--- config.mk ---
export PLATFORM = ihp-sg13g2
export DESIGN_NAME = uart_tx_arbiter
export DESIGN_NICKNAME = d
export VERILOG_FILES = /design/src/rtl/uart_tx_arbiter.sv
export SDC_FILE = /design/constraint.sdc
export NUM_CORES = 1
export LEC_CHECK = 0
export ABC_AREA = 1
export BUFFER_PORTS_ARGS = -buffer_cell sg13g2_buf_2
export CORE_ASPECT_RATIO = 0.6
export CORE_UTILIZATION = 50
export CTS_CLUSTER_SIZE = 8
export DETAILED_ROUTE_END_ITERATION = 7
export GPL_TIMING_DRIVEN = 0
export PLACE_DENSITY = 0.85
export RECOVER_POWER = 25
export SLEW_MARGIN = 10
export SYNTH_ARGS = -nofsm -noshare
export SYNTH_HDL_FRONTEND = slang
export SYNTH_SLANG_ARGS = --single-unit
--- constraint.sdc ---
create_clock -name clk_in -period 1.8 [get_ports clk_in]
set_input_delay 0 -clock clk_in [delete_from_list [all_inputs] [get_ports clk_in]]
set_output_delay 0 -clock clk_in [all_outputs]
set_load 0.01 [all_outputs]
--- src/rtl/uart_tx_arbiter.sv ---
// uart_tx_arbiter: shares one UART tx between NUM_REQ byte producers and holds each byte for a counted frame.
// Define UART_TX_ARB_FIXED_PRI_EN for lowest-index-wins priority instead of round-robin.
module uart_tx_arbiter #(
  parameter int NUM_REQ    = 4,
  parameter int DIVISOR    = 6771,
  parameter int PKT_LEN    = 8,
  parameter int GAP_CYCLES = 6771
) (
  input  logic                       clk_in,
  input  logic                       rst_n_in,
  input  logic [NUM_REQ-1:0]         req_valid_in,
  input  logic [NUM_REQ*8-1:0]       req_data_in,
  output logic [NUM_REQ-1:0]         req_ready_out,
  output logic                       trigger_out,
  output logic [7:0]                 val_out,
  output logic                       busy_out,
  output logic [$clog2(NUM_REQ)-1:0] grant_id_out
);
  localparam int IW = $clog2(NUM_REQ);
  localparam logic [63:0] FRAME_W = (64'(PKT_LEN) + 64'd2) * 64'(DIVISOR) + 64'(GAP_CYCLES);
  localparam logic [31:0] FRAME_CYCLES = FRAME_W[31:0];

  if (NUM_REQ < 2 || NUM_REQ > 8 || GAP_CYCLES < 2 || FRAME_W > 64'hFFFF_FFFF) begin : g_param_chk
    $error("uart_tx_arbiter: illegal parameters or FRAME_CYCLES exceeds 32 bits");
  end

  typedef enum logic [1:0] {IDLE, TRIG, HOLD} state_t;

  state_t        state, state_nxt;
  logic [31:0]   cnt, cnt_nxt;
  logic [IW-1:0] base, win;
  logic          found, xfer;

`ifdef UART_TX_ARB_FIXED_PRI_EN
  assign base = '0;
`else
  logic [IW-1:0] ptr;
  assign base = ptr;
  always_ff @(posedge clk_in or negedge rst_n_in)
    if (!rst_n_in)
      ptr <= '0;
    else if (xfer)
      ptr <= (win == IW'(NUM_REQ - 1)) ? '0 : win + 1'b1;
`endif

  // First asserted valid searching upward from base, wrapping at NUM_REQ.
  always_comb begin
    win   = '0;
    found = 1'b0;
    for (int k = 0; k < NUM_REQ; k++)
      if (!found && req_valid_in[IW'((int'(base) + k) % NUM_REQ)]) begin
        found = 1'b1;
        win   = IW'((int'(base) + k) % NUM_REQ);
      end
  end

  assign xfer          = (state == IDLE) && found;
  assign req_ready_out = xfer ? (NUM_REQ'(1) << win) : '0;
  assign trigger_out   = (state == TRIG);
  assign busy_out      = (state != IDLE);

  always_comb begin
    state_nxt = state;
    cnt_nxt   = cnt;
    case (state)
      IDLE: state_nxt = found ? TRIG : IDLE;
      TRIG: begin
        state_nxt = HOLD;
        cnt_nxt   = FRAME_CYCLES - 1;
      end
      HOLD: begin
        state_nxt = (cnt == '0) ? IDLE : HOLD;
        cnt_nxt   = (cnt == '0) ? cnt : cnt - 1;
      end
      default: state_nxt = IDLE;
    endcase
  end

  // Reset lands in HOLD so a frame still in flight inside tx can finish.
  always_ff @(posedge clk_in or negedge rst_n_in)
    if (!rst_n_in) begin
      state        <= HOLD;
      cnt          <= FRAME_CYCLES - 1;
      val_out      <= 8'hFF;
      grant_id_out <= '0;
    end else begin
      state <= state_nxt;
      cnt   <= cnt_nxt;
      if (xfer) begin
        val_out      <= req_data_in[8*win +: 8];
        grant_id_out <= win;
      end
    end
endmodule

# [Yosys cells after proc, flatten, opt, wreduce, memory -nomap -nowiden]
# Index checks and enable logic that the tools add are counted.
[totals] register_bits=46 inputBits=38 output_inout_bits=16 word_cells=59
[classes] n_addsub=5 magnitude_cmp=4 n_eq_ne=4 shift=2 muxes=27 reduce_logical=12
[ops] operator="case mux 32 bit (2 select lines)" count=1
[ops] operator="logical NOT 32 bit" count=1
[ops] operator="2-to-1 mux 32 bit" count=1
[ops] operator="indexed part select 32 x 6 -> 8 bit" count=1
[ops] operator="subtractor 32 x 1 -> 32 bit, second input constant" count=1
[ops] operator="< comparator 2 x 4 -> 1 bit, second input constant" count=4
[ops] operator="2-to-1 mux 1 bit" count=13
[ops] operator="2-to-1 mux 2 bit" count=6
[ops] operator="binary-select mux 1 bit (select 2 bit)" count=4
[ops] operator="case mux 2 bit (3 select lines)" count=1
[ops] operator="adder 2 x 1 -> 2 bit, second input constant" count=2
[ops] operator="adder 2 bit, second input constant" count=2
[ops] operator="== test 2 bit, second input constant" count=2
[ops] operator="logical AND 1 bit" count=4
[ops] operator="2-to-1 mux 4 bit" count=1
[ops] operator="nonzero test 2 bit" count=2
[ops] operator="left shift 1 x 2 -> 4 bit, first input constant" count=1
[ops] operator="logical NOT 1 bit" count=3
[ops] operator="== test 2 x 1 -> 1 bit, second input constant" count=1
[ops] operator="logical NOT 2 bit" count=1
[ops] operator="inequality test 2 bit, second input constant" count=1
[ops] operator="AND reduction 2 bit" count=1

# [Depth between registers and ports, before layout]
# Gate-level depths: netlist (run 1).
[depth] ltp_word=15 ltp_mapped=15

# [Worst setup path after synthesis (run 1)]
# No wires, ideal clock.
[synth_path] path_type="register -> register" start="reg cnt[0]" end="reg cnt[18]" arrival_time_ns=1.736 required_time_ns=1.673 path_slack_ns=-0.062 stages_incl_launch_ff=14 n_path_buf=2 period_less_slack_ns=1.862 path_cell_list="dfrbpq_1 > nor2_2 > nand4_1 > nor3_2 > nand4_1 > nor3_2 > nand4_1 > nor3_1 > nand4_1 > nand2_2 > nand2_2 > buf_4 > buf_4 > o21ai_1"
[synth_via] elab_chain_len=3
[synth_rtl] item="start, declared" line="30" text="logic [31:0] cnt, cnt_nxt;"
[synth_rtl] item="start signal, assigned" line="83" text="cnt <= FRAME_CYCLES - 1;"
[synth_rtl] item="start signal, assigned" line="88" text="cnt <= cnt_nxt;"
[synth_rtl] item="subtractor 32 x 1 -> 32 bit / logical NOT 32 bit (equally long branches)" line="73" text="cnt_nxt = (cnt == '0) ? cnt : cnt - 1;"
[synth_rtl] item="2-to-1 mux 32 bit / inequality test 2 bit (equally long branches)"
[synth_rtl] item="case mux 32 bit (2 select lines) / AND reduction 2 bit (equally long branches)"
# Several ways; a longest one is shown, not always the timed one. The select of a mux whose other input is x is not followed.
# A chain may end at the register's enable or synchronous reset.

# [Worst setup path after layout (run 1)]
[layout_path] start="reg cnt[0]" end="reg cnt[11]"
# Same word-level chain as after synthesis.

==> summary.md, run 1 <==
| Metric | Value |
|---|---|
| RSZ-0062 raised after global routing | `yes` |
| Fraction of layout instances using a drive strength above 1 | `23.55%` |
| Placed Area | `5360 µm²` |
| Crit path time final | `2.099 ns` |
| Post-DRT Antenna Nets | `0` |
| Multiplexer area fraction after synthesis | `0%` |
| Area grow syn2layout | `48.22%` |
| YS warnings | `1` |
| Synth Instances | `342` |
| CTS root buffer | `buf_4` |
| CP most frequent cell | `nand4_1` |
| Largest net degree at the start of global routing | `9` |
| Routed via count | `3125` |
| Worst hold path type | `input pin to flip-flop` |
| Gr ovfl total | `0` |
| Routability Congestion | `0.6101` |
| Slowest CP cell | `nand4_1` |
| Highest-count cells in the layout ignoring fill and taps | `66 x buf_1, 61 x inv_1, 61 x buf_2, 51 x o21ai_1, 42 x dfrbpq_1` |
| H-tree depth | `3` |
| Worst-path cell chain | `nor2_2 -> nand4_1 -> nor3_2 -> nand4_1 -> nor3_2 -> nand4_1 -> nor3_2 -> nand4_1 -> nand2_2 -> nand2_2 -> buf_1 -> buf_2 -> buf_8 -> buf_16 -> o21ai_1` |
| Required time worst endpoint | `1.89 ns` |
| Fin crit share | `116.6%` |
| Cell Area, Synth | `4696 µm²` |
| Outcome | `finished with violations` |
| Worst VDD drop | `0.01382 V` |
| Relative slew slack | `84.21%` |
| Synth Area per Inst | `13.73 µm²` |
| Total power | `5.258 mW` |
| Worst Skew | `0.005176 ns` |
| Clock transition at path regs | `0.05 ns` |
| Compound-gate portion of the synthesized area | `17.19%` |
| Fillers | `336` |
| Slowest stage delay, CP | `0.20 ns` |
| Port bufs | `53` |
| Fin nets | `551` |
| Setup_tns | `-7.641 ns` |
| Initial Utilization | `52.39%` |
| Std-Cell Rows | `19` |
| Maximum clock frequency | `476.4 MHz` |
| Total power density per cell area | `755.4 nW/µm²` |
| Critical path class | `flip-flop to flip-flop` |
| Wirelength per Cell | `25.00 µm` |
| Cell type with the highest aggregate area in the netlist | `dfrbpq_1` |
| Max Slew Vio Count | `0` |
| Post-synthesis simple-gate area fraction | `23.30%` |
| Drt total wl | `12950 µm` |
| CP arrival | `2.19 ns` |
| Final Instance Area | `6960 µm²` |
| Inserted Clock Buffers | `9` |
| Initial antenna violation count | `0` |
| Nature of the critical path endpoint | `flip-flop` |
| Inserted Diodes | `0` |
| Most common cell after layout, fill and taps aside | `buf_1` |
| Seq cells post-synth | `46` |
| CP startpoint kind | `flip-flop` |
| Top cell type's share of synthesized area | `48.00%` |
| Vias in the first global route | `2938` |
| First-pass GRT wire length | `19040 µm` |
| Synth cell types | `23` |
| Io pins | `54` |
| GRT Total Usage | `9.469%` |
| Pins over their fanout limit | `0` |
| Worst Tran Pin Value | `0.3960 ns` |
| Combinational family with the most area after synthesis | `simple AND/OR/NAND/NOR gates` |
| Final hold violation count | `0` |
| XOR/XNOR Fraction of Synth Area | `2.473%` |
| Die H | `110.1 µm` |
| Tapcell Cnt | `0` |
| Critical Path Fanout Max | `8` |
| Failing checks | `setup timing` |
| Core area | `8963 µm²` |
| Sequential fraction of the synthesis area | `48.00%` |
| Die width | `160.1 µm` |
| CTS tree | `built` |
| DRC | `0` |
| Syn_nets | `380` |
| Pleak | `193.5 nW` |
| Drt via density | `6.033` |
| DR pass1 iterations | `4` |
| HPWL Detailed | `7687 µm` |
| Final worst-path setup slack | `-0.2990 ns` |
| DIE AREA | `17620 µm²` |
| Maxcap violations | `0` |
| Clk sinks | `46` |
| Worst-Skew Late Latency | `0.24 ns` |
| Initial drt markers | `290` |
| Final setup violation count | `33` |
| Most area-consuming cells after synthesis | `dfrbpq_1 48%, o21ai_1 9.9%, inv_1 7.4%` |
| Bufs on Longest Clock Path | `2` |
## worst paths after layout
check,endpoint,depth (start not counted),slack [ns],from
min,val_out[5],4,0.01,req_data_in[13]
max in group asynchronous,cnt[15],3,1.39,rst_n_in
max,cnt[11],15,-0.30,cnt[0]
min reg2reg,cnt[31],2,0.28,cnt[31]
max reg2reg,cnt[11],15,-0.30,cnt[0]
min in group asynchronous,cnt[31],2,0.10,rst_n_in
## through the flow
step	utilization (%)	instances	hold WS [ns]	setup slack (ns)
6_report	77.65	518	0.01074	-0.2990
5_1_grt	77.65	518	0.006728	-0.5277
4_1_cts	73.83	503	0.002487	-0.1887
3_5_place_dp	59.80	411	0.2252	-0.8936
3_3_place_gp	58.50	395	0.2159	-0.3913
2_1_floorplan	-	342	0.09701	-0.05401
## worst max-delay path, delay by kind of cell, from the launching register on
| family | cells | cell delay, ns |
|---|---|---|
| DFF | 1 | 0.19 |
| buffers and inverters | 4 | 0.30 |
| AOI/OAI and AO/OA | 1 | 0.12 |
| and+or+nand+nor | 10 | 1.34 |
## state kept, by name, summed over array words and instances, names as in the netlist
register and count:
state 2, cnt 32, val_out 8, grant_id_out 2
base 2
## layout make-up
| cell class | instances | area [µm²] | share of cell area (%) |
|---|---|---|---|
| Clock buffer | 14 | 166.9 | 2.398 |
| Inverter | 65 | 375.6 | 5.396 |
| Sequential cell | 46 | 2261 | 32.48 |
| Buffer | 7 | 183.3 | 2.633 |
| Multi-Input combinational cell | 224 | 2083 | 29.93 |
| Clock inverter | 2 | 10.89 | 0.1564 |
| Timing Repair Buffer | 160 | 1880 | 27.01 |
## metal layers
metal | global-route usage, % | vias to the layer above | wire length [µm]
Metal5 | 0 | - | 4
Metal4 | 0.3391 | 2 | 1152
Metal3 | 14.28 | 187 | 5248
Metal2 | 24.62 | 1438 | 6543
Metal1 | - | 1498 | -
## power by group
group,switching [mW],internal [mW],total [mW]
registers,0.0748,1.72,1.80
logic,1.49,1.52,3.00
clock network,0.236,0.218,0.454
total,1.80,3.46,5.26
## synth_stat cells
cell and n:
nor4_1 2, nor2b_1 2, nor2_1 32, inv_2 1
dfrbpq_1 46, o21ai_1 51, nand4_1 6, xnor2_1 8
inv_1 64, buf_4 2, nor3_1 4, buf_1 3
a21o_1 3, and2_1 2, nand2_2 3, nor2_2 3
nand3_1 22, nand2b_1 6, a21oi_1 17, nor3_2 3
buf_2 2, a22oi_1 14, nand2_1 46
## kinds of logic (layout without fill, tap and decap cells)
| kind of cell | Yosys count | in the layout |
|---|---|---|
| AO/OA/AOI/OAI | 85 | 85 |
| XOR/XNOR | 8 | 8 |
| buffers and inverters | 72 | 248 |
| flip-flops | 46 | 46 |
| AND/OR/NAND/NOR | 131 | 131 |
## repair_timing
| item | 4_1_cts | 5_1_grt |
|---|---|---|
| hold endpoints to repair | 8 | 0 |
| pin swaps | 13 | 25 |
| setup buffers | 49 | 22 |
| gates resized for setup | 37 | 32 |
| hold buffers | 28 | 0 |
| endpoints found under the setup margin | 42 | 46 |
(Power assumes the default switching activity.)
==> inputs of run 2 (changes only) <==
Settings changed: SETUP_SLACK_MARGIN set to 0.15.
==> run 2 against run 1 <==
  * The run still ends with setup timing unresolved
  * Clock power grew 6.6%
  * Wire length grew 39%
  * Via count grew 22%
  * Clock-buffer cell count is the same
  * Final cell count grew 9.1%
  * Combinational power grew 25%
  * Global-route usage grew 0.13 points
  * Sequential power is essentially flat
  * Clock skew grew 0.0081 ns
  * Critical path type unchanged
  * Largest power group unchanged
==> summary.md, run 2 (same netlist as run 1, synthesis figures left out) <==
| Metric | Value |
|---|---|
| Outcome | `finished with violations` |
| Failing checks | `setup timing` |
| Initial Utilization | `52.39% (unchanged)` |
| Nature of the critical path endpoint | `flip-flop` |
| Initial antenna violation count | `0 (unchanged)` |
| Initial drt markers | `502 (+73%)` |
| Area grow syn2layout | `61.75%` |
| Max Slew Vio Count | `0 (unchanged)` |
| Reg area | `2261 µm² (unchanged)` |
| Drt total wl | `18050 µm (+39%)` |
| Drt via density | `6.772 (+12%)` |
| Post-DRT Antenna Nets | `0 (unchanged)` |
| Inserted Clock Buffers | `9 (unchanged)` |
| Die width | `160.1 µm (unchanged)` |
| Fin crit share | `151.8% (+35 points)` |
| Final worst-path setup slack | `-0.9333 ns (-0.6342 ns)` |
| H-tree depth | `3 (unchanged)` |
| Slowest stage delay, CP | `0.20 ns (about the same)` |
| Final setup violation count | `34 (+3.0%)` |
| Relative slew slack | `81.84% (-2.4 points)` |
| First-pass GRT wire length | `19200 µm (+0.83%)` |
| Gr ovfl total | `0 (unchanged)` |
| Clk sinks | `46 (unchanged)` |
| RSZ-0062 raised after global routing | `yes` |
| Required time worst endpoint | `1.91 ns (+0.02 ns)` |
| Tapcell Cnt | `0 (unchanged)` |
| CTS tree | `built` |
| Final Instance Area | `7595 µm² (+9.1%)` |
| Pleak | `180.7 nW (-6.6%)` |
| Clock transition at path regs | `0.05 ns (about the same)` |
| Bufs on Longest Clock Path | `2 (unchanged)` |
| Vias in the first global route | `2895 (-1.5%)` |
| Multi-input combinational cell area | `2166 µm² (+4.0%)` |
| Routability Congestion | `0.5977 (-2.0%)` |
| Core area | `8963 µm² (unchanged)` |
| Highest-count cells in the layout ignoring fill and taps | `105 x buf_1, 66 x buf_2, 60 x inv_1, 51 x o21ai_1, 42 x dfrbpq_1` |
| DIE AREA | `17620 µm² (unchanged)` |
| Maxcap violations | `0 (unchanged)` |
| Largest net degree at the start of global routing | `9 (unchanged)` |
| Crit path time final | `2.733 ns (+0.6342 ns)` |
| Hold WS | `0.02309 ns (+0.01235 ns)` |
| Worst-Skew Late Latency | `0.25 ns (about the same)` |
| Inserted Diodes | `0 (unchanged)` |
| Largest reg by FF count | `cnt` |
| GRT Total Usage | `9.598% (+0.13 points)` |
| Fin nets | `598 (+8.5%)` |
| Max reg flops | `32 (unchanged)` |
| Io pins | `54 (unchanged)` |
| CP startpoint kind | `flip-flop` |
| Most common cell after layout, fill and taps aside | `buf_1` |
| Fraction of layout instances using a drive strength above 1 | `27.96% (+4.4 points)` |
| Slowest CP cell | `dfrbpq_2` |
| Worst VDD drop | `0.01243 V (-10%)` |
| DR pass1 iterations | `4 (unchanged)` |
| Biggest registers after layout | `cnt: 32 flops, val_out: 8 flops` |
| Pre-CTS setup slack | `-0.9531 ns (-0.05953 ns)` |
| Critical Path Fanout Max | `4 (-4)` |
| Port bufs | `53 (unchanged)` |
| Worst Skew | `0.01324 ns (+0.008068 ns)` |
| Critical path class | `flip-flop to flip-flop` |
| CP arrival | `2.84 ns (+0.65 ns)` |
| Worst Tran Pin Value | `0.4552 ns (+0.05923 ns)` |
| CTS root buffer | `buf_4` |
| Wirelength per Cell | `31.94 µm (+28%)` |
| HPWL Detailed | `7793 µm (+1.4%)` |
| DRC | `0 (unchanged)` |
| Maximum clock frequency | `365.9 MHz (-23%)` |
| Routed via count | `3826 (+22%)` |
| Die H | `110.1 µm (unchanged)` |
| CP most frequent cell | `buf_1` |
| Total power density per cell area | `793.4 nW/µm² (+5.0%)` |
| Pins over their fanout limit | `0 (unchanged)` |
| Worst hold path type | `input pin to flip-flop` |
| Placed Area | `5367 µm² (+0.14%)` |
| R2R Setup Slk | `-0.93 ns (-0.63 ns)` |
| Final hold violation count | `0 (unchanged)` |
| Std-Cell Rows | `19 (unchanged)` |
| Fillers | `232 (-31%)` |
| Setup_tns | `-22.30 ns (-14.66 ns)` |
## run 2: per-stage QoR
stage                     std cells  power, mW  utilization, %
after CTS                       513      4.344           72.53
after global routing            565      6.241           84.74
after detailed placement        412      3.490           59.88
after global placement          395      3.344           58.50
final                           565      6.026           84.74
after floorplan                 342      2.902               -
## run 2: power by group
| part | total, mW | switching, mW | internal (mW) |
|---|---|---|---|
| sequential | 1.81 | 0.0825 | 1.72 |
| combinational | 3.74 | 1.86 | 1.88 |
| clock | 0.484 | 0.265 | 0.219 |
## run 2: final timing paths
path	startpoint	cells after the start	endpoint
max	cnt[1]	35	cnt[6]
min	req_data_in[27]	4	val_out[3]
max reg2reg	cnt[1]	35	cnt[6]
min reg2reg	val_out[5]	2	val_out[5]
max in group asynchronous	rst_n_in	4	cnt[13]
min in group asynchronous	rst_n_in	3	cnt[29]
## run 2: critical path: cells and delay by family, from the launching register on
| family | cells | cell delay [ns] |
|---|---|---|
| buffers and inverters | 29 | 1.93 |
| DFF | 1 | 0.20 |
| AOI/OAI and AO/OA | 1 | 0.07 |
| and+or+nand+nor | 5 | 0.39 |
## run 2: final cells by class
type | instances | area share (%)
Timing Repair Buffer | 207 | 31.34
Sequential cell | 46 | 29.77
Multi-Input combinational cell | 224 | 28.52
Inverter | 65 | 5.208
Buffer | 7 | 2.819
Clock buffer | 14 | 2.198
Clock inverter | 2 | 0.1433
## run 2: per-layer routing
layer   up-vias  routed length (µm)  track usage [%]
Metal5        -                 155                0
Metal4       24                3068           0.7825
Metal3      434                7058            14.45
Metal2     1773                7762            24.54
Metal1     1595                   -                -
## run 2: repair_timing
action / CTS / global route
hold buffers: 20 / 0
setup buffers: 65 / 52
pin swaps: 14 / 43
resized for setup: 29 / 87
endpoints found under the hold margin: 7 / 0
setup endpoints to repair: 46 / 45
==> inputs of run 3 (changes only) <==
Settings changed: CAP_MARGIN set to 20, HOLD_SLACK_MARGIN set to 0.08.
==> run 3 against run 2 <==
  * The run still ends with setup timing unresolved
  * Register-to-register slack got worse by 0.04 ns
  * First-iteration DRC count shrank 3.2%
  * Highest routed layer unchanged
  * Clock-buffer cell count unchanged
==> summary.md, run 3 (same netlist as run 1, synthesis figures left out) <==
| Metric | Value |
|---|---|
| Drt via density | `6.856 (+1.3%)` |
| Maximum clock frequency | `360.5 MHz (-1.5%)` |
| Required time worst endpoint | `1.91 ns (about the same)` |
| Placed Cells | `412 (unchanged)` |
| Switching Share | `37.81% (+1.3 points)` |
| Total power density per cell area | `783.0 nW/µm² (-1.3%)` |
| Placed Area | `5367 µm² (unchanged)` |
| Worst Skew | `0.01443 ns (+0.001189 ns)` |
| Fillers | `235 (+1.3%)` |
| Gr ovfl total | `0 (unchanged)` |
| Port bufs | `53 (unchanged)` |
| Die H | `110.1 µm (unchanged)` |
| Seq pwr share | `29.9% (about the same)` |
| Slowest CP cell | `dfrbpq_2` |
| Vias in the first global route | `3001 (+3.7%)` |
| Maxcap violations | `0 (unchanged)` |
| Initial Utilization | `52.39% (unchanged)` |
| Setup_tns | `-22.75 ns (-0.4537 ns)` |
| GRT Total Usage | `10.21% (+0.61 points)` |
| Worst hold path type | `input pin to async pin` |
| Initial drt markers | `486 (-3.2%)` |
| DR pass1 iterations | `5 (+1)` |
| Multi-input combinational cell area | `2175 µm² (+0.42%)` |
| Pre-CTS setup slack | `-0.9531 ns (unchanged)` |
| Largest net degree at the start of global routing | `9 (unchanged)` |
| Final hold violation count | `0 (unchanged)` |
| Critical path class | `flip-flop to flip-flop` |
| Most common cell after layout, fill and taps aside | `buf_1` |
| Std-Cell Rows | `19 (unchanged)` |
| P_int | `3.765 mW (-1.5%)` |
| Area grow syn2layout | `64.68%` |
| Clock Power Share | `8.4% (+0.4 points)` |
| Initial antenna violation count | `0 (unchanged)` |
| Net Sw Power | `2.290 mW (+4.0%)` |
| DRT Metal2 WL | `8270 µm (+6.5%)` |
| Io pins | `54 (unchanged)` |
| Relative slew slack | `81.10% (-0.74 points)` |
| Clk sinks | `46 (unchanged)` |
| CTS tree | `built` |
| WL Metal3 | `7347 µm (+4.1%)` |
| Routed via count | `3963 (+3.6%)` |
| First-pass GRT wire length | `20250 µm (+5.4%)` |
| Combinational share of power | `61.7% (-0.3 points)` |
| Largest reg by FF count | `cnt` |
| Reg-to-reg critical path endpoint | `cnt[6]` |
| H-tree depth | `3 (unchanged)` |
| CP arrival | `2.88 ns (+0.04 ns)` |
| CTS root buffer | `buf_4` |
| R2R Setup Slk | `-0.97 ns (-0.04 ns)` |
| HPWL Detailed | `7793 µm (unchanged)` |
| Slowest stage delay, CP | `0.20 ns (about the same)` |
| Fin crit share | `154.1% (+2.3 points)` |
| Wirelength per Cell | `32.95 µm (+3.2%)` |
| Outcome | `finished with violations` |
| Nature of the critical path endpoint | `flip-flop` |
| Pins over their fanout limit | `0 (unchanged)` |
| Worst-Skew Late Latency | `0.25 ns (about the same)` |
| Max reg flops | `32 (unchanged)` |
| Worst VDD drop | `0.03669 V (+200%)` |
| CP most frequent cell | `buf_1` |
| Non-filler cells, final | `578 (+2.3%)` |
| Buffers plus inverters on the worst setup path | `29 (unchanged)` |
| Drt total wl | `19050 µm (+5.5%)` |
| Fin nets | `611 (+2.2%)` |
| Core area | `8963 µm² (unchanged)` |
| DIE AREA | `17620 µm² (unchanged)` |
| Bufs on Longest Clock Path | `2 (unchanged)` |
| CP startpoint kind | `flip-flop` |
| Final Util | `86.28% (+1.5 points)` |
| Failing checks | `setup timing` |
| R2R depth | `35 (unchanged)` |
| DRC | `0 (unchanged)` |
| Clock transition at path regs | `0.05 ns (about the same)` |
| Final Instance Area | `7733 µm² (+1.8%)` |
| Post-DRT Antenna Nets | `0 (unchanged)` |
| Total power | `6.055 mW (+0.48%)` |
| Hold WS | `0.2459 ns (+0.2228 ns)` |
| Critical Path Fanout Max | `4 (unchanged)` |
| Pleak | `171.8 nW (-4.9%)` |
| Inserted Clock Buffers | `9 (unchanged)` |
| Max Slew Vio Count | `0 (unchanged)` |
| Biggest registers after layout | `cnt: 32 flops, val_out: 8 flops` |
| Reg area | `2261 µm² (unchanged)` |
| Fraction of layout instances using a drive strength above 1 | `28.20% (+0.24 points)` |
| Die width | `160.1 µm (unchanged)` |
| Top delay family on crit path | `buffers and inverters` |
| Worst Tran Pin Value | `0.4739 ns (+0.01863 ns)` |
| DR WL Metal4 | `3366 µm (+9.7%)` |
| Crit path time final | `2.774 ns (+0.04084 ns)` |
| Final worst-path setup slack | `-0.9741 ns (-0.04084 ns)` |
| Worst reg2reg startpoint | `cnt[1]` |
| RSZ-0062 raised after global routing | `yes` |
| Inserted Diodes | `0 (unchanged)` |
| Routability Congestion | `0.5977 (unchanged)` |
| Highest-count cells in the layout ignoring fill and taps | `104 x buf_1, 68 x buf_2, 59 x inv_1, 51 x o21ai_1, 42 x dfrbpq_1` |
| Final setup violation count | `35 (+2.9%)` |
| Tapcell Cnt | `0 (unchanged)` |
==> run 3: cell types whose count changed in the layout (fill, tap and decap cells not counted), sizes merged <==
cell and delta:
dlygate4sd3 +12, buf +1
==> run 3: power groups by stage <==
stage	clock network, mW	registers [mW]	logic (mW)
after detailed placement	0	1.81	1.68
after global routing	0.527	1.82	3.90
after CTS	0.459	1.79	2.11
after floorplan	0	1.80	1.10
final	0.507	1.81	3.74
after global placement	0	1.81	1.54
==> run 3: final cells by class <==
cell class                      instances  area share (%)
Multi-Input combinational cell        224           28.13
Sequential cell                        46           29.24
Inverter                               65           5.232
Clock buffer                           14           2.159
Buffer                                  7           2.487
Clock inverter                          2          0.1408
Timing Repair Buffer                  220           32.61
==> run 3: layer usage <==
layer,part of all wire (%),GRT usage [%],vias up
Metal1,-,-,1626
Metal2,43,26.60,1843
Metal3,39,14.91,479
Metal4,18,0.9390,15
Metal5,0.32,0,-
==> run 3: worst max path at each step <==
stage,startpoint,end,depth (start not counted)
after floorplan,cnt[1],cnt[30],13
after global routing,cnt[1],cnt[6],35
after CTS,cnt[0],cnt[6],35
final,cnt[1],cnt[6],35
after detailed placement,cnt[0],cnt[21],15
after global placement,cnt[1],cnt[30],13
==> run 3: worst register-to-register path, delay by kind of cell (launching register included) <==
kind / cells / stage delay, ns
AOI/OAI and AO/OA: 1 / 0.06
buffers and inverters: 29 / 1.94
and+or+nand+nor: 5 / 0.41
DFF: 1 / 0.20
==> run 3: repair_timing <==
| item | 4_1_cts | 5_1_grt |
|---|---|---|
| setup endpoints to repair | 46 | 45 |
| pin swaps | 14 | 43 |
| setup buffers | 65 | 53 |
| endpoints found under the hold margin | 8 | 0 |
| resized for setup | 29 | 90 |
| hold buffers | 32 | 0 |
